## src/rtl/ws2811_strip_sequencer.sv

```systemverilog
// rtl/ws2811_strip_sequencer.sv - WS2811 strip frame sequencer: pattern ROM walk, swap/scale, tx handshake
module ws2811_strip_sequencer #(
    parameter int CLOCK_SPEED           = 50_000_000,
    parameter int UPDATES_PER_SECOND    = 20,
    parameter int UNITS_NUMBER          = 100,
    parameter int PATTERN_COLORS_NUMBER = 128,
    parameter int PATTERNS_NUMBER       = 4,
    parameter int MAX_SPEED             = 4,
    localparam int CW = $clog2(PATTERN_COLORS_NUMBER),
    localparam int PW = (PATTERNS_NUMBER > 1) ? $clog2(PATTERNS_NUMBER) : 1
) (
    input  logic           clkIN,
    input  logic           nResetIN,
    input  logic           cmdValidIN,
    input  logic [2:0]     cmdIN,
    output logic [PW+CW-1:0] romAddrOUT,
    input  logic [23:0]    romDataIN,
    output logic [23:0]    pixelDataOUT,
    output logic           txStartOUT,
    input  logic           txBusyIN,
    output logic           frameActiveOUT,
    output logic           overrunOUT
);

    localparam int TICK_CYCLES = CLOCK_SPEED / UPDATES_PER_SECOND;
    localparam int TW = (TICK_CYCLES > 1) ? $clog2(TICK_CYCLES) : 1;
    localparam int UW = $clog2(UNITS_NUMBER + 1);

    typedef enum logic [2:0] {
        S_IDLE,
        S_FETCH,
        S_DATA,
        S_SEND,
        S_HOLD,
        S_WAITDONE
    } state_t;

    state_t         r_state;
    state_t         w_next;

    logic [TW-1:0]  r_tick_cnt;
    logic           w_tick;

    // live settings, edited by commands at any time
    logic           r_pause;
    logic           r_dir;
    logic [PW-1:0]  r_pattern;
    logic [2:0]     r_swap;
    logic [2:0]     r_bright;
    logic [CW-1:0]  r_speed;

    // per-frame copies, frozen at frame start
    logic [PW-1:0]  r_pat_f;
    logic [2:0]     r_swap_f;
    logic [2:0]     r_bright_f;

    logic [CW-1:0]  r_shift;
    logic [CW-1:0]  r_idx;
    logic [UW-1:0]  r_count;
    logic [PW+CW-1:0] r_rom_addr;
    logic [23:0]    r_pixel;
    logic           r_overrun;

    logic [CW-1:0]  w_colour;
    logic [23:0]    w_swapped;
    logic [23:0]    w_scaled;
    logic           w_tx_start;
    logic           w_frame_active;

    assign w_tick   = (r_tick_cnt == TW'(TICK_CYCLES - 1));
    assign w_colour = r_idx + r_shift;

    assign romAddrOUT     = r_rom_addr;
    assign pixelDataOUT   = r_pixel;
    assign txStartOUT     = w_tx_start;
    assign frameActiveOUT = w_frame_active;
    assign overrunOUT     = r_overrun;

    // byte * (bright + 1) / 8; bright 7 passes the byte through unchanged
    function automatic logic [7:0] scale_byte(input logic [7:0] v, input logic [2:0] b);
        logic [10:0] p;
        p = {3'b000, v} * {7'b0000000, ({1'b0, b} + 4'd1)};
        return p[10:3];
    endfunction

    // free-running frame tick divider
    always_ff @(posedge clkIN or negedge nResetIN) begin
        if (!nResetIN) begin
            r_tick_cnt <= '0;
        end else if (w_tick) begin
            r_tick_cnt <= '0;
        end else begin
            r_tick_cnt <= r_tick_cnt + TW'(1);
        end
    end

    // command decode into live settings; swap opcodes edit speed while paused
    always_ff @(posedge clkIN or negedge nResetIN) begin
        if (!nResetIN) begin
            r_pause   <= 1'b0;
            r_dir     <= 1'b0;
            r_pattern <= '0;
            r_swap    <= 3'd0;
            r_bright  <= 3'd7;
            r_speed   <= CW'(1);
        end else if (cmdValidIN) begin
            case (cmdIN)
                3'd0: r_pause <= ~r_pause;
                3'd1: r_dir <= ~r_dir;
                3'd2: r_pattern <= r_pattern + PW'(1);
                3'd3: r_pattern <= r_pattern - PW'(1);
                3'd4: begin
                    if (r_pause) begin
                        if (r_speed != CW'(MAX_SPEED)) begin
                            r_speed <= r_speed + CW'(1);
                        end
                    end else begin
                        r_swap <= (r_swap == 3'd5) ? 3'd0 : r_swap + 3'd1;
                    end
                end
                3'd5: begin
                    if (r_pause) begin
                        if (r_speed != CW'(1)) begin
                            r_speed <= r_speed - CW'(1);
                        end
                    end else begin
                        r_swap <= (r_swap == 3'd0) ? 3'd5 : r_swap - 3'd1;
                    end
                end
                3'd6: begin
                    if (r_bright != 3'd7) begin
                        r_bright <= r_bright + 3'd1;
                    end
                end
                default: begin
                    if (r_bright != 3'd0) begin
                        r_bright <= r_bright - 3'd1;
                    end
                end
            endcase
        end
    end

    // channel reorder of {A,B,C} selected by the frame's swap code
    always_comb begin
        w_swapped = romDataIN;
        case (r_swap_f)
            3'd0: w_swapped = {romDataIN[23:16], romDataIN[15:8],  romDataIN[7:0]};
            3'd1: w_swapped = {romDataIN[23:16], romDataIN[7:0],   romDataIN[15:8]};
            3'd2: w_swapped = {romDataIN[15:8],  romDataIN[23:16], romDataIN[7:0]};
            3'd3: w_swapped = {romDataIN[15:8],  romDataIN[7:0],   romDataIN[23:16]};
            3'd4: w_swapped = {romDataIN[7:0],   romDataIN[23:16], romDataIN[15:8]};
            3'd5: w_swapped = {romDataIN[7:0],   romDataIN[15:8],  romDataIN[23:16]};
            default: w_swapped = romDataIN;
        endcase
    end

    // brightness scaling applied after the swap
    always_comb begin
        w_scaled = {scale_byte(w_swapped[23:16], r_bright_f),
                    scale_byte(w_swapped[15:8],  r_bright_f),
                    scale_byte(w_swapped[7:0],   r_bright_f)};
    end

    // sequencer state register
    always_ff @(posedge clkIN or negedge nResetIN) begin
        if (!nResetIN) begin
            r_state <= S_IDLE;
        end else begin
            r_state <= w_next;
        end
    end

    // next-state and handshake outputs
    always_comb begin
        w_next         = r_state;
        w_tx_start     = 1'b0;
        w_frame_active = 1'b1;
        case (r_state)
            S_IDLE: begin
                w_frame_active = 1'b0;
                if (w_tick) begin
                    w_next = S_FETCH;
                end
            end
            S_FETCH: w_next = S_DATA;
            S_DATA:  w_next = S_SEND;
            S_SEND: begin
                w_tx_start = 1'b1;
                w_next     = S_HOLD;
            end
            S_HOLD:  w_next = S_WAITDONE;
            S_WAITDONE: begin
                if (!txBusyIN) begin
                    w_next = (r_count != '0) ? S_FETCH : S_IDLE;
                end
            end
            default: begin
                w_frame_active = 1'b0;
                w_next         = S_IDLE;
            end
        endcase
    end

    // frame datapath: latch settings at frame start, walk the ROM, register pixels
    always_ff @(posedge clkIN or negedge nResetIN) begin
        if (!nResetIN) begin
            r_pat_f    <= '0;
            r_swap_f   <= 3'd0;
            r_bright_f <= 3'd7;
            r_shift    <= '0;
            r_idx      <= '0;
            r_count    <= '0;
            r_rom_addr <= '0;
            r_pixel    <= '0;
            r_overrun  <= 1'b0;
        end else begin
            r_overrun <= w_tick && (r_state != S_IDLE);
            case (r_state)
                S_IDLE: begin
                    if (w_tick) begin
                        r_pat_f    <= r_pattern;
                        r_swap_f   <= r_swap;
                        r_bright_f <= r_bright;
                        if (!r_pause) begin
                            r_shift <= r_dir ? (r_shift - r_speed) : (r_shift + r_speed);
                        end
                        r_idx   <= '0;
                        r_count <= UW'(UNITS_NUMBER);
                    end
                end
                S_FETCH: r_rom_addr <= {r_pat_f, w_colour};
                S_DATA:  r_pixel <= w_scaled;
                S_SEND: begin
                    r_idx   <= r_idx + CW'(1);
                    r_count <= r_count - UW'(1);
                end
                default: ;
            endcase
        end
    end

endmodule

```

## config.mk

```make
export PLATFORM = asap7
export DESIGN_NAME = ws2811_strip_sequencer
export DESIGN_NICKNAME = d
export VERILOG_FILES = /design/src/rtl/ws2811_strip_sequencer.sv
export SDC_FILE = /design/constraint.sdc
export NUM_CORES = 1
export LEC_CHECK = 0
export BUFFER_PORTS_ARGS = -buffer_cell BUFx4_ASAP7_75t_R
export CORE_UTILIZATION = 30
export CORNER = WC
export DETAILED_ROUTE_END_ITERATION = 7
export GPL_ROUTABILITY_DRIVEN = 1
export SETUP_SLACK_MARGIN = 2.0
export SYNTH_ARGS = -nofsm -noshare
export SYNTH_HDL_FRONTEND = slang
export SYNTH_SLANG_ARGS = --single-unit
```

## constraint.sdc

```tcl
# times in ps, capacitances in fF
create_clock -name clkIN -period 1820 [get_ports clkIN]
set_clock_uncertainty 20 [all_clocks]
set_input_delay 455 -clock clkIN [delete_from_list [all_inputs] [get_ports clkIN]]
set_output_delay 455 -clock clkIN [all_outputs]
set_load 1 [all_outputs]
```

## asap7_excerpts/config.mk

```make
# From asap7/config.mk (excerpt)
# The design's config.mk overrides what is set with ?=.
export DONT_USE_CELLS          = *x1p*_ASAP7* *xp*_ASAP7*
export DONT_USE_CELLS          += SDF* ICG*
export MIN_ROUTING_LAYER       ?= M2
export MIN_CLK_ROUTING_LAYER   ?= M4
export MAX_ROUTING_LAYER       ?= M7
```

## asap7_excerpts/tech.lef

```lef
# From asap7/lef/asap7_tech_1x_201209.lef (excerpt)
LAYER M1
  TYPE ROUTING ;
  DIRECTION VERTICAL ;
  PITCH 0.036 ;
  WIDTH 0.018 ;
END M1
LAYER M2
  TYPE ROUTING ;
  DIRECTION HORIZONTAL ;
  WIDTH 0.018 ;
  PITCH 0.045 0.036 ;
END M2
LAYER M3
  TYPE ROUTING ;
  DIRECTION VERTICAL ;
  PITCH 0.036 ;
  WIDTH 0.018 ;
END M3
LAYER M4
  TYPE ROUTING ;
  DIRECTION HORIZONTAL ;
  PITCH 0.048 ;
  WIDTH 0.024 ;
END M4
LAYER M5
  TYPE ROUTING ;
  DIRECTION VERTICAL ;
  PITCH 0.048 ;
  WIDTH 0.024 ;
END M5
LAYER M6
  TYPE ROUTING ;
  DIRECTION HORIZONTAL ;
  PITCH 0.064 ;
  WIDTH 0.032 ;
END M6
LAYER M7
  TYPE ROUTING ;
  DIRECTION VERTICAL ;
  PITCH 0.064 ;
  WIDTH 0.032 ;
  TYPE ROUTING ;
  DIRECTION VERTICAL ;
END M7
# From asap7/lef/asap7sc7p5t_28_R_1x_220121a.lef (excerpt)
SITE asap7sc7p5t
  CLASS CORE ;
  SIZE 0.054 BY 0.270 ;
END asap7sc7p5t
```

## asap7_excerpts/setRC.tcl

```tcl
# From asap7/setRC.tcl (excerpt)
# kohm/um and fF/um, for estimates until the routed wires are extracted.
set_layer_rc -layer M2 -resistance 4.62311E-02 -capacitance 1.84542E-01
set_layer_rc -layer M3 -resistance 3.63251E-02 -capacitance 1.53955E-01
set_layer_rc -layer M4 -resistance 2.03083E-02 -capacitance 1.89434E-01
set_layer_rc -layer M5 -resistance 1.93005E-02 -capacitance 1.71593E-01
set_layer_rc -layer M6 -resistance 1.18619E-02 -capacitance 1.76146E-01
set_layer_rc -layer M7 -resistance 1.25311E-02 -capacitance 1.47030E-01
set_wire_rc -signal -resistance 3.23151E-02 -capacitance 1.73323E-01
set_wire_rc -clock -resistance 5.13971E-02 -capacitance 1.44549E-01
```

## asap7_excerpts/cells.lib

```liberty
/* Excerpt of the cell library that the flow read, with its values unchanged. Cells: for some kinds
   of gate, the type with the most total area after synthesis of the first run. It also covers part
   of the worst setup path after synthesis of the first run. Some of that path's arcs have their
   delay table, with only the index points near the path's slews and loads. Of an arc's conditions,
   only those that set its delay on the path are kept. Further tables are examples, with their first
   few index points only. Units and nominal conditions, the same in each file, are given once.
   Everything else is left out. */
/* asap7/lib/NLDM/asap7sc7p5t_AO_RVT_SS_nldm_211120.lib.gz */
library (asap7sc7p5t_AO_RVT_SS_nldm_211120) {
  delay_model : table_lookup;
  capacitive_load_unit (1,ff);
  leakage_power_unit : "1pW";
  time_unit : "1ps";
  voltage_unit : "1V";
  nom_temperature : 100;
  nom_voltage : 0.63;
  operating_conditions (PVT_0P63V_100C) {
    process : 1;
    temperature : 100;
    voltage : 0.63;
  }
  cell (AO21x1_ASAP7_75t_R) {
    area : 0.08748;
    leakage_power () {
      value : 1595.57;
    }
    pin (Y) {
      direction : output;
      function : "(A1 * A2) + (B)";
    }
    pin (A1) {
      direction : input;
      capacitance : 0.514506;
    }
    pin (A2) {
      direction : input;
      capacitance : 0.528252;
    }
    pin (B) {
      direction : input;
      capacitance : 0.529141;
    }
  }
}
/* asap7/lib/NLDM/asap7sc7p5t_INVBUF_RVT_SS_nldm_220122.lib.gz */
library (asap7sc7p5t_INVBUF_RVT_SS_nldm_211120) {
  lu_table_template (delay_template_7x7_x1) {
    variable_1 : input_net_transition;
    variable_2 : total_output_net_capacitance;
  }
  cell (BUFx2_ASAP7_75t_R) {
    area : 0.0729;
    pin (Y) {
      direction : output;
      function : "A";
      timing () {
        related_pin : "A";
        timing_sense : positive_unate;
        timing_type : combinational;
        cell_rise (delay_template_7x7_x1) {
          index_1 ("10, 20, 40");
          index_2 ("1.44, 2.88");
          values ( \
            "26.3042, 31.6256", \
            "29.897, 35.1704", \
            "36.702, 41.9959" \
          );
        }
      }
    }
    pin (A) {
      direction : input;
      capacitance : 0.5065;
    }
  }
  cell (INVx1_ASAP7_75t_R) {
    area : 0.04374;
    pin (Y) {
      direction : output;
      function : "!A";
      timing () {
        related_pin : "A";
        timing_sense : negative_unate;
        timing_type : combinational;
        cell_rise (delay_template_7x7_x1) {
          index_1 ("5, 10, 20");
          index_2 ("0.72, 1.44, 2.88");
          values ( \
            "9.93603, 14.6233, 23.8787", \
            "11.7055, 16.4251, 25.6911", \
            "15.21, 20.0288, 29.3156" \
          );
        }
      }
    }
    pin (A) {
      direction : input;
      capacitance : 0.578766;
    }
  }
}
/* asap7/lib/NLDM/asap7sc7p5t_OA_RVT_SS_nldm_211120.lib.gz */
library (asap7sc7p5t_OA_RVT_SS_nldm_211120) {
  lu_table_template (delay_template_7x7_x1) {
    variable_1 : input_net_transition;
    variable_2 : total_output_net_capacitance;
  }
  cell (OA211x2_ASAP7_75t_R) {
    area : 0.11664;
    pin (Y) {
      direction : output;
      function : "(A1 * B * C) + (A2 * B * C)";
      timing () {
        related_pin : "B";
        timing_sense : positive_unate;
        timing_type : combinational;
        when : "(A1 * !A2 * C)";
        cell_rise (delay_template_7x7_x1) {
          index_1 ("10, 20");
          index_2 ("1.44, 2.88");
          values ( \
            "40.259, 46.7814", \
            "42.9015, 49.4173" \
          );
        }
      }
    }
    pin (A1) {
      direction : input;
      capacitance : 0.452518;
    }
    pin (A2) {
      direction : input;
      capacitance : 0.481403;
    }
    pin (B) {
      direction : input;
      capacitance : 0.364942;
    }
    pin (C) {
      direction : input;
      capacitance : 0.375156;
    }
  }
}
/* asap7/lib/NLDM/asap7sc7p5t_SEQ_RVT_SS_nldm_220123.lib */
library (asap7sc7p5t_SEQ_RVT_SS_nldm_220123) {
  power_lut_template (passive_power_template_7x1) {
    variable_1 : input_transition_time;
  }
  cell (DFFASRHQNx1_ASAP7_75t_R) {
    area : 0.37908;
    leakage_power () {
      value : 4004.39;
    }
    pin (QN) {
      direction : output;
      function : "IQN";
    }
    pin (CLK) {
      direction : input;
      capacitance : 0.433982;
      internal_power () {
        when : "(!D * !RESETN * !SETN * !QN)";
        rise_power (passive_power_template_7x1) {
          index_1 ("5, 10, 20");
          values ( \
            "0.212268, 0.210696, 0.208206" \
          );
        }
      }
    }
    pin (D) {
      direction : input;
      capacitance : 0.527811;
    }
    pin (RESETN) {
      direction : input;
      capacitance : 0.704025;
    }
    pin (SETN) {
      direction : input;
      capacitance : 1.02641;
    }
    ff (IQN,IQNN) {
      clear : "!SETN";
      clocked_on : "CLK";
      next_state : "!D";
      preset : "!RESETN";
    }
  }
}
/* asap7/lib/NLDM/asap7sc7p5t_SIMPLE_RVT_SS_nldm_211120.lib.gz */
library (asap7sc7p5t_SIMPLE_RVT_SS_nldm_211120) {
  lu_table_template (delay_template_7x7_x1) {
    variable_1 : input_net_transition;
    variable_2 : total_output_net_capacitance;
  }
  cell (AND2x2_ASAP7_75t_R) {
    area : 0.08748;
    leakage_power () {
      value : 2258.46;
    }
    pin (Y) {
      direction : output;
      function : "(A * B)";
      timing () {
        related_pin : "B";
        timing_sense : positive_unate;
        timing_type : combinational;
        cell_fall (delay_template_7x7_x1) {
          index_1 ("5, 10, 20, 40");
          index_2 ("1.44, 2.88");
          values ( \
            "28.4799, 33.1928", \
            "30.1334, 34.8366", \
            "33.7086, 38.4094", \
            "40.9098, 45.5245" \
          );
        }
      }
    }
    pin (A) {
      direction : input;
      capacitance : 0.447496;
    }
    pin (B) {
      direction : input;
      capacitance : 0.490388;
    }
  }
  cell (FAx1_ASAP7_75t_R) {
    area : 0.20412;
    leakage_power () {
      value : 2874.07;
    }
    pin (CON) {
      direction : output;
      function : "(!A * !B) + (!A * !CI) + (!B * !CI)";
    }
    pin (SN) {
      direction : output;
      function : "(A * B * !CI) + (A * !B * CI) + (!A * B * CI) + (!A * !B * !CI)";
    }
    pin (A) {
      direction : input;
      capacitance : 1.68142;
    }
    pin (B) {
      direction : input;
      capacitance : 1.83977;
    }
    pin (CI) {
      direction : input;
      capacitance : 1.3961;
    }
  }
  cell (MAJx2_ASAP7_75t_R) {
    area : 0.13122;
    pin (Y) {
      direction : output;
      function : "(A * B) + (A * C) + (B * C)";
      timing () {
        related_pin : "C";
        timing_sense : positive_unate;
        timing_type : combinational;
        when : "(!A * B)";
        cell_fall (delay_template_7x7_x1) {
          index_1 ("10, 20");
          index_2 ("1.44, 2.88");
          values ( \
            "42.5983, 48.054", \
            "45.5792, 51.0205" \
          );
        }
      }
    }
    pin (A) {
      direction : input;
      capacitance : 0.55588;
    }
    pin (B) {
      direction : input;
      capacitance : 1.04623;
    }
    pin (C) {
      direction : input;
      capacitance : 0.882621;
    }
  }
  cell (OR2x2_ASAP7_75t_R) {
    area : 0.08748;
    pin (Y) {
      direction : output;
      function : "(A) + (B)";
      timing () {
        related_pin : "B";
        timing_sense : positive_unate;
        timing_type : combinational;
        cell_fall (delay_template_7x7_x1) {
          index_1 ("20, 40");
          index_2 ("1.44, 2.88");
          values ( \
            "38.7949, 44.0292", \
            "45.0362, 50.2291" \
          );
        }
      }
    }
    pin (A) {
      direction : input;
      capacitance : 0.473034;
    }
    pin (B) {
      direction : input;
      capacitance : 0.486821;
    }
  }
  cell (XNOR2x2_ASAP7_75t_R) {
    area : 0.16038;
    leakage_power () {
      value : 3279.96;
    }
    pin (Y) {
      direction : output;
      function : "(A * B) + (!A * !B)";
      timing () {
        related_pin : "B";
        timing_sense : negative_unate;
        timing_type : combinational;
        when : "!A";
        cell_rise (delay_template_7x7_x1) {
          index_1 ("10, 20, 40");
          index_2 ("1.44, 2.88");
          values ( \
            "43.8185, 49.056", \
            "46.7809, 52.0103", \
            "52.4053, 57.6436" \
          );
        }
      }
    }
    pin (A) {
      direction : input;
      capacitance : 0.902191;
    }
    pin (B) {
      direction : input;
      capacitance : 0.858791;
    }
  }
}
```

---- The excerpt's cells in the synthesized netlist of the first run ----
cells by type
  cell                           count  area (sq um)
  DFFASRHQNx1                    105    39.803
  XNOR2x2                        57     9.142
  AO21x1                         80     6.998
  FAx1                           31     6.328
  AND2x2                         63     5.511
  INVx1                          110    4.811
  BUFx2                          47     3.426
  MAJx2                          26     3.412
  OA211x2                        18     2.100
  OR2x2                          22     1.925
  types not in the excerpt (28)  406    44.250
  total                          965    127.706

---- Cell delays on the worst setup path before layout of the first run ----
Ideal clock, no wire load.
start of the path
  kind .................................... input to register
  input arrival ........................... 455.0 ps
arcs
  cell     arc     edge in and out  input slew (ps)  load capacitance (fF)  cell delay (ps)
  AND2x2   B->Y    fall->fall       0.0              0.53                   23.8
  AO21x1   B->Y    fall->fall       11.4             1.07                   35.1
  OA21x2   A2->Y   fall->fall       18.9             0.54                   36.6
  OA21x2   A2->Y   fall->fall       13.6             4.54                   48.8
  AND2x2   B->Y    fall->fall       33.2             0.77                   36.3
  XNOR2x2  B->Y    fall->rise       13.0             1.39                   44.5
  FAx1     CI->SN  rise->fall       19.4             1.84                   94.4
  FAx1     B->CON  fall->rise       68.5             2.26                   70.4
  FAx1     A->CON  rise->fall       101.3            1.46                   50.5
  MAJx2    A->Y    fall->fall       59.5             0.88                   52.7
  MAJx2    C->Y    fall->fall       17.6             2.76                   49.9
  OA211x2  A2->Y   fall->fall       27.3             0.49                   50.5
  OR2x2    B->Y    fall->fall       20.1             1.40                   38.7
  INVx1    A->Y    fall->rise       17.4             0.49                   12.8
  AND2x2   B->Y    rise->rise       13.4             0.94                   28.8
  AO31x2   A3->Y   rise->rise       16.3             1.46                   33.3
  OR3x1    A->Y    rise->rise       20.9             0.36                   22.3
  OA211x2  B->Y    rise->rise       11.4             0.51                   36.4
  BUFx2    A->Y    rise->rise       16.1             0.53                   25.2
at the end point
  arrival time ............................ 1246.1 ps
  data required time ...................... 1766.7 ps
  slack ................................... 520.7 ps

==> impl_metrics.json, run 1 <==
{
  "rsz0062_at_grt": "no",
  "fin_crit_sh_pct": 70.3,
  "drv_cap": 0,
  "numCtsBuffers": 9,
  "n_antenna_cell": 0,
  "hold_class": "reg -> reg",
  "htreeDepth": 3,
  "routabilityCongestion": 0.563,
  "num_rows": 76,
  "final_hold_viol_count": 0,
  "ir_drop_mv": 0.578,
  "worst_pin_slew_ps": 275,
  "worstPathRequired_ps": 1877,
  "cts_resized": 0,
  "start_util_pct": 30.2,
  "grt_pass1_vias": 8017,
  "synth_comb_area_leader": "simple AND/OR/NAND/NOR gates",
  "yosysSeqAreaShare_pct": 31.2,
  "final_common_cell": "INVx1",
  "synth_fa_ha_area_share_pct": 7.63,
  "r2r-end": "pixelDataOUT[6]",
  "critical_path_class": "reg -> reg",
  "fillers": 2016,
  "yosysUniqueCellTypes": 38,
  "power_leakage_nw": 1540,
  "final_cell_mix": "109 x INVx1, 105 x DFFASRHQNx1, 105 x TIEHIx1",
  "place_hpwl_mm": 1.99,
  "grt-ovfl-total": 0,
  "sw_frac_of_total_pct": 36.7,
  "clock_latency_ps": 105,
  "p_comb_share_pct": 47.1,
  "die_w_um": 22.6,
  "grt_pass1_wl_mm": 4.10,
  "cp-end-kind": "register",
  "ys.flop_type": "DFFASRHQNx1",
  "numPortBuffers": 66,
  "fmax_mhz": 782,
  "hold_buffers": 0,
  "setup_violations": 0,
  "p_int_w": 0.000128,
  "nets": 1169,
  "viasPerCell": 7.13,
  "synth-compound-area-share_pct": 21.9,
  "layout-drive-gt1-share_pct": 34.0,
  "cts_tree": "built",
  "critPathLaunchType": "register",
  "cts_setup_buffers": 0,
  "netlist_area_um2": 128,
  "drc": 0,
  "fp.dieH_um": 22.6,
  "path_clk_slew_ps": 49,
  "r2r_start": "r_swap_f[2]",
  "ant_nets": 0,
  "finalWorstPathRequiredPeriod_ps": 1279,
  "setup_tns_ps": 0,
  "power.share.clock_pct": 14.5,
  "power_switching_w": 0.0000750,
  "status": "finished clean",
  "wl_mm": 2.56,
  "max-clock-path-buffers": 2,
  "crit_arrival_ps": 1336,
  "synth.avg_cell_area_um2": 0.132,
  "drt_pass1_iterations": 4,
  "worst-r2r-setup-slack_ps": 541,
  "synth_xor_xnor_area_share_pct": 10.8,
  "core_area_um2": 422,
  "slew_headroom_pct": 14.0,
  "crit_fanout": 37,
  "syn2layout_area_growth_pct": 11.5,
  "syn_inst": 965,
  "seq_power_share_pct": 38.5,
  "cts_sinks": 105,
  "cp-startpoint": "r_swap_f[2]",
  "synthSimpleGateAreaFrac_pct": 22.1,
  "via_count": 9008,
  "io_pins": 67,
  "drt_iter0_markers": 322,
  "grtUsageTotal_pct": 6.12,
  "final_max_slew_viol_count": 0,
  "cp-endpoint": "pixelDataOUT[6]",
  "pwr_density_cell_nw_per_um2": 1430,
  "ys_seq_elements": 105,
  "grt_max_degree": 85,
  "ys_warn_count": 1,
  "async_reset_ff_share_pct": 100,
  "die_area_um2": 512,
  "cts_root_buf": "BUFx4",
  "reg2regPathDepth": 21,
  "wl_per_cell_um": 2.03,
  "power.total_w": 0.000204
}
==> sequential cells by signal (all words and copies together) (netlist names), 7 cells and up <==
name,count
r_speed,7
pixelDataOUT,24
r_tick_cnt,22
r_idx,7
r_shift,7
romAddrOUT,9
r_count,7
==> synth_stat cells (12+ instances only) <==
library cell | count | area, um^2
OR4x1 | 12 | 1.22
AO22x1 | 15 | 1.97
INVx1 | 110 | 4.81
AOI21x1 | 16 | 1.87
MAJx2 | 26 | 3.41
OA211x2 | 18 | 2.10
XOR2x2 | 28 | 4.49
OR2x2 | 22 | 1.92
FAx1 | 31 | 6.33
AND2x2 | 63 | 5.51
AO21x1 | 80 | 7.00
XNOR2x2 | 57 | 9.14
OA21x2 | 52 | 5.31
NAND2x1 | 63 | 5.51
NOR2x1 | 31 | 2.71
BUFx2 | 47 | 3.43
OAI21x1 | 17 | 1.98
OR3x1 | 40 | 3.50
AND3x1 | 63 | 5.51
DFFASRHQNx1 | 105 | 39.8
==> through the flow <==
| step | setup slack, ps | utilization (%) | std cells | area, um^2 | hold slack, ps |
|---|---|---|---|---|---|
| after floorplan | 521 | - | 1069 | 132 | 60.7 |
| after global placement | 468 | 33.3 | 1248 | 141 | 63.3 |
| after detailed placement | 457 | 33.3 | 1248 | 141 | 66.4 |
| after CTS | 549 | 33.7 | 1263 | 142 | 65.4 |
| after global routing | 477 | 33.7 | 1263 | 142 | 67.5 |
| final | 541 | 33.7 | 1263 | 142 | 64.6 |
==> power by group through the flow <==
stage	Sequential (W)	Combinational (W)	Clock, W
6_report	0.0000785	0.0000961	0.0000295
5_1_grt	0.0000799	0.000102	0.0000321
4_1_cts	0.0000786	0.0000976	0.0000307
3_5_place_dp	0.0000800	0.0000974	0
3_3_place_gp	0.0000800	0.0000964	0
2_1_floorplan	0.0000756	0.0000778	0
==> how the worst min path moves through the flow <==
stage	from	to	slack [ps]	cells after the start
2_1_floorplan	pixelDataOUT[23]	pixelDataOUT[23]	61	1
3_3_place_gp	r_shift[4]	r_shift[4]	63	1
3_5_place_dp	pixelDataOUT[23]	pixelDataOUT[23]	66	1
4_1_cts	pixelDataOUT[23]	pixelDataOUT[23]	65	1
5_1_grt	r_shift[4]	r_shift[4]	67	1
6_report	pixelDataOUT[23]	pixelDataOUT[23]	65	1
==> worst max-delay path, cell delays in order (launching register included) <==
cell         delay, ps
DFFASRHQNx1         88
BUFx2              108
INVx2              134
NAND2x1             81
OAI22x1             32
NAND2x1             25
OA21x2              36
OA21x2              49
AND2x2              40
XNOR2x2             56
FAx1                99
FAx1                82
FAx1                53
MAJx2               53
MAJx2               52
OA211x2             52
OR2x2               41
INVx1               14
AND2x2              30
AO31x2              34
OR3x1               23
OA211x2             37
==> per-layer routing <==
| metal | global-route usage (%) | wire [um] |
|---|---|---|
| M7 | 0 | 0 |
| M6 | 0 | 0 |
| M5 | 1.50 | 51 |
| M4 | 1.82 | 212 |
| M3 | 11.3 | 1200 |
| M2 | 15.4 | 1100 |
==> cell type report <==
cell class / count / area (um^2) / share of cell area, %
multi-input cells: 702 / 79.6 / 55.9
flip-flops and latches: 105 / 39.8 / 28.0
repair buffers: 74 / 7.39 / 5.19
inverters: 110 / 4.83 / 3.39
tie cells: 105 / 4.59 / 3.23
well taps: 152 / 4.43 / 3.11
clock buffers: 10 / 1.09 / 0.768
clock inverters: 5 / 0.583 / 0.410
==> cell families (layout without fill, tap and decap cells) <==
kind of cell / count (synthesis) / after routing
and+or+nand+nor: 314 / 314
AOI/OAI and AO/OA: 245 / 245
buffers and inverters: 157 / 199
xor gates and xnor gates: 86 / 86
other: 1 / 105
adders and majority gates: 57 / 57
DFF: 105 / 105
No activity file was read; power rests on OpenSTA's default activity.
==> run 2, diff against run 1 <==
- clock period: 1820 -> 1150 ps (I/O delays scaled with it)
==> impl_metrics.json, run 2 (same netlist as run 1, synthesis figures left out) <==
{
  "syn2layout_area_growth_pct": 13.0,
  "cts_tree": "built",
  "fin_ws_ps": 40.4,
  "path_cells": "BUFx2 -> AO21x1 -> AND2x2 -> AOI21x1 -> NAND2x1 -> AND3x1 -> NOR2x1 -> FAx1 -> FAx1 -> INVx1 -> MAJx2 -> MAJx2 -> MAJx2 -> MAJx2 -> XOR2x2 -> XNOR2x2 -> AO21x1",
  "power.total_w": 0.000323,
  "drc": 0,
  "power_switching_w": 0.000120,
  "cpPeakStageDelay_ps": 160,
  "layout.cells.non_filler": 1285,
  "final_hold_viol_count": 0,
  "grtUsageTotal_pct": 6.27,
  "placed_cells_incl_taps": 1267,
  "cts_sinks": 105,
  "drv_cap": 0,
  "core_area_um2": 422,
  "final_common_cell": "INVx1",
  "power_leakage_nw": 1570,
  "final_max_slew_viol_count": 0,
  "design_area_um2": 144,
  "critPathLaunchType": "register",
  "sw_frac_of_total_pct": 37.2,
  "grt-ovfl-total": 0,
  "p_int_w": 0.000201,
  "critical-path-top-delay-family": "adder cells",
  "nets": 1190,
  "largest_reg_flops": 24,
  "finalCoreUtilization_pct": 34.2,
  "drt_pass1_iterations": 4,
  "rsz0062_at_grt": "no",
  "final_cell_mix": "108 x INVx1, 105 x DFFASRHQNx1, 105 x TIEHIx1",
  "num_rows": 76,
  "via_count": 9156,
  "hold_class": "reg -> reg",
  "grt_pass1_vias": 8074,
  "pwr_density_cell_nw_per_um2": 2240,
  "worstPathRequired_ps": 1229,
  "drt_iter0_markers": 241,
  "htreeDepth": 3,
  "place_hpwl_mm": 2.06,
  "seq_power_share_pct": 38.4,
  "critical_path_buf_inv_count": 2,
  "start_util_pct": 30.2,
  "n_antenna_cell": 0,
  "numCtsBuffers": 9,
  "clock_latency_ps": 106,
  "status": "finished clean",
  "layout-drive-gt1-share_pct": 35.4,
  "grt_max_degree": 75,
  "crit_top_cell": "MAJx2",
  "slew_headroom_pct": 32.6,
  "wl_per_cell_um": 2.04,
  "max-clock-path-buffers": 2,
  "fin_crit_sh_pct": 96.5,
  "fp.dieH_um": 22.6,
  "crit_fanout": 12,
  "viasPerCell": 7.13,
  "place_ws_ps": -12.7,
  "path_clk_slew_ps": 54,
  "fmax_mhz": 901,
  "grt_pass1_wl_mm": 4.20,
  "ant_nets": 0,
  "cp-end-kind": "register",
  "p_comb_share_pct": 46.9,
  "wl_mm": 2.62,
  "fillers": 2094,
  "hold_buffers": 0,
  "cts_root_buf": "BUFx4",
  "setup_violations": 0,
  "worst_pin_slew_ps": 216,
  "crit_arrival_ps": 1188,
  "post_dp_cell_area_um2": 142,
  "routabilityCongestion": 0.560,
  "io_pins": 67,
  "cp_slowest_cell": "DFFASRHQNx1",
  "finalWorstPathRequiredPeriod_ps": 1110,
  "die_area_um2": 512,
  "die_w_um": 22.6,
  "power.share.clock_pct": 14.6,
  "critical_path_class": "reg -> reg",
  "ir_drop_mv": 0.656,
  "numPortBuffers": 66
}
run 2: changes by cell type in the layout (fill, tap and decap cells not counted), sizes merged:
cell / change
CKINVDC: +2
INV: -1
BUF: +21
run 2: final timing paths:
path / slack [ps] / end / startpoint / cells past startpoint
max: 40 / pixelDataOUT[13] / r_swap_f[0] / 17
min: 64 / r_shift[4] / r_shift[4] / 1
max reg2reg: 40 / pixelDataOUT[13] / r_swap_f[0] / 17
min reg2reg: 64 / r_shift[4] / r_shift[4] / 1
max in group asynchronous: 697 / r_bright[2] / nResetIN / 2
min in group asynchronous: 173 / pixelDataOUT[2] / nResetIN / 1
run 2: repair_timing:
item / 4_1_cts / 5_1_grt
setup buffers: 0 / 2
endpoints found under the setup margin: 0 / 4
gates resized for setup: 0 / 2
run 2: area by class of cell:
class | count | area [um^2] | area share [%]
multi-input combinational | 702 | 79.6 | 55.2
sequential | 105 | 39.8 | 27.6
timing repair buffer | 95 | 8.95 | 6.20
inverter | 110 | 4.86 | 3.36
tie | 105 | 4.59 | 3.18
tap | 152 | 4.43 | 3.07
clock inverter | 6 | 1.09 | 0.758
clock buffer | 10 | 0.991 | 0.687
run 2: per-layer routing:
layer | global-route usage [%] | vias to the layer above | routed length (um)
M2 | 15.9 | 5220 | 1130
M6 | 0 | 0 | 0
M4 | 1.84 | 63 | 219
M3 | 11.6 | 422 | 1210
M5 | 1.39 | 0 | 55
M7 | 0 | - | 0
M1 | - | 3451 | -
run 2: per-stage QoR:
stage               hold slack, ps  setup TNS, ps
CTS                           63.1              0
finish                        64.0              0
detailed placement            63.9          -21.7
global placement              63.6          -5.01
floorplan                     60.7              0
global route                  67.9              0
run 2: power groups by stage:
stage | clock, W | combinational, W | sequential (W)
finish | 0.0000472 | 0.000151 | 0.000124
global route | 0.0000514 | 0.000161 | 0.000126
CTS | 0.0000487 | 0.000154 | 0.000124
detailed placement | 0 | 0.000153 | 0.000126
global placement | 0 | 0.000152 | 0.000127
floorplan | 0 | 0.000122 | 0.000120
==> run 3, diff against run 2 <==
- REMOVE_ABC_BUFFERS: not set -> 1
==> impl_metrics.json, run 3 (same netlist as run 1, synthesis figures left out) <==
{
  "status": "finished clean",
  "critical_path_class": "reg -> reg",
  "final_max_slew_viol_count": 0,
  "finalWorstPathRequiredPeriod_ps": 1109,
  "hold_buffers": 0,
  "nets": 1192,
  "wl_m2_mm": 1.10,
  "crit_arrival_ps": 1165,
  "fillers": 2023,
  "final_hold_viol_count": 0,
  "drt_iter0_markers": 299,
  "num_rows": 76,
  "hold_depth": 1,
  "fp.dieH_um": 22.6,
  "htreeDepth": 3,
  "grt_pass1_vias": 8340,
  "grt_pass1_wl_mm": 4.28,
  "critPathLaunchType": "register",
  "numPortBuffers": 66,
  "cp-end-kind": "register",
  "n_antenna_cell": 0,
  "grt_max_degree": 68,
  "ant_nets": 0,
  "reg2regPathDepth": 20,
  "m4_length_um": 180,
  "worst_pin_slew_ps": 232,
  "clock_latency_ps": 107,
  "critical_path_buf_inv_count": 4,
  "ir_drop_mv": 0.768,
  "viasPerCell": 7.24,
  "via_count": 9312,
  "start_util_pct": 30.2,
  "wl_per_cell_um": 2.11,
  "die_area_um2": 512,
  "cp_slowest_cell": "DFFASRHQNx1",
  "r2r_start": "r_swap_f[2]",
  "critical-path-top-delay-family": "adder cells",
  "wl_m3_mm": 1.38,
  "hp-start": "r_shift[4]",
  "rsz0062_at_grt": "no",
  "r2r-end": "pixelDataOUT[6]",
  "cts_setup_buffers": 0,
  "worstPathRequired_ps": 1206,
  "power_leakage_nw": 1580,
  "die_w_um": 22.6,
  "pwr_density_cell_nw_per_um2": 2260,
  "crit_top_cell": "FAx1",
  "fmax_mhz": 902,
  "path_cells": "INVx3 -> NAND2x1 -> OA22x2 -> OAI22x1 -> AO21x1 -> BUFx2 -> OR3x1 -> INVx1 -> FAx1 -> FAx1 -> FAx1 -> MAJx2 -> MAJx2 -> OA211x2 -> OR2x2 -> INVx1 -> AND2x2 -> AO31x2 -> OR3x1 -> OA211x2",
  "slew_headroom_pct": 27.5,
  "max-clock-path-buffers": 2,
  "fin_crit_sh_pct": 96.4,
  "io_pins": 67,
  "hold_class": "reg -> reg",
  "cpPeakStageDelay_ps": 150,
  "core_area_um2": 422,
  "numCtsBuffers": 9,
  "grtUsageTotal_pct": 6.46,
  "final_common_cell": "INVx1",
  "place_hpwl_mm": 2.07,
  "setup_violations": 0,
  "final_cell_mix": "108 x INVx1, 105 x DFFASRHQNx1, 105 x TIEHIx1",
  "drv_cap": 0,
  "cts_root_buf": "BUFx4",
  "largest_reg_flops": 24,
  "worst-r2r-setup-slack_ps": 41,
  "routabilityCongestion": 0.580,
  "wl_mm": 2.72,
  "cts_tree": "built",
  "whs_endpoint": "r_shift[4]",
  "grt-ovfl-total": 0,
  "layout-drive-gt1-share_pct": 35.5,
  "drt_pass1_iterations": 4,
  "power.total_w": 0.000327,
  "finalCoreUtilization_pct": 34.3,
  "path_clk_slew_ps": 54,
  "syn2layout_area_growth_pct": 13.3,
  "crit_fanout": 24,
  "drc": 0,
  "cts_sinks": 105
}
==> run 3: worst register-to-register path, stage by stage, from the launching register on <==
cell	delay [ps]
DFFASRHQNx1	150
INVx3	72
NAND2x1	59
OA22x2	45
OAI22x1	17
AO21x1	44
BUFx2	39
OR3x1	45
INVx1	21
FAx1	104
FAx1	82
FAx1	50
MAJx2	54
MAJx2	47
OA211x2	50
OR2x2	40
INVx1	13
AND2x2	29
AO31x2	34
OR3x1	23
OA211x2	37
==> run 3: how the worst max path moves through the flow <==
stage	startpoint	to	slack, ps	cells past startpoint
after floorplan	r_swap_f[2]	pixelDataOUT[6]	-182	20
after global placement	romDataIN[11]	pixelDataOUT[6]	-9	20
after detailed placement	romDataIN[10]	pixelDataOUT[6]	-19	19
after CTS	r_swap_f[2]	pixelDataOUT[6]	21	20
after global routing	r_swap_f[2]	pixelDataOUT[13]	4	17
final	r_swap_f[2]	pixelDataOUT[6]	41	20
==> run 3: cell type report <==
type / count / area (um^2) / area share [%]
multi-input cells: 702 / 79.6 / 55.0
flip-flops and latches: 105 / 39.8 / 27.5
repair buffers: 97 / 9.16 / 6.33
inverters: 110 / 4.86 / 3.36
tie cells: 105 / 4.59 / 3.17
well taps: 152 / 4.43 / 3.06
clock inverters: 7 / 1.28 / 0.887
clock buffers: 9 / 0.919 / 0.635
==> run 3: metrics by stage <==
stage | instance area, um^2 | cells | TNS (ps) | hold WS (ps) | setup WS [ps]
5_1_grt | 145 | 1287 | 0 | 69.0 | 4.17
2_1_floorplan | 129 | 1022 | -882 | 60.7 | -182
3_5_place_dp | 142 | 1271 | -29.7 | 66.1 | -19.2
6_report | 145 | 1287 | 0 | 63.6 | 41.3
4_1_cts | 145 | 1287 | 0 | 65.1 | 21.4
3_3_place_gp | 142 | 1271 | -8.51 | 63.8 | -8.51
==> run 3: report_power, final <==
group	switching (W)	total (W)	leakage [nW]	internal (W)
logic	0.0000667	0.000152	1310	0.0000843
clock network	0.0000348	0.0000507	32.5	0.0000158
registers	0.0000219	0.000124	236	0.000102
==> run 3: per-layer routing <==
layer	GRT usage, %	part of all wire (%)
M7	0	0
M6	0	0
M5	1.27	2.2
M4	1.58	6.6
M3	13.3	51
M2	15.2	40
==> run 3: timing repair <==
item	in CTS	in global routing
gates resized for setup	0	2
hold endpoints to repair	0	0
setup endpoints to repair	0	3
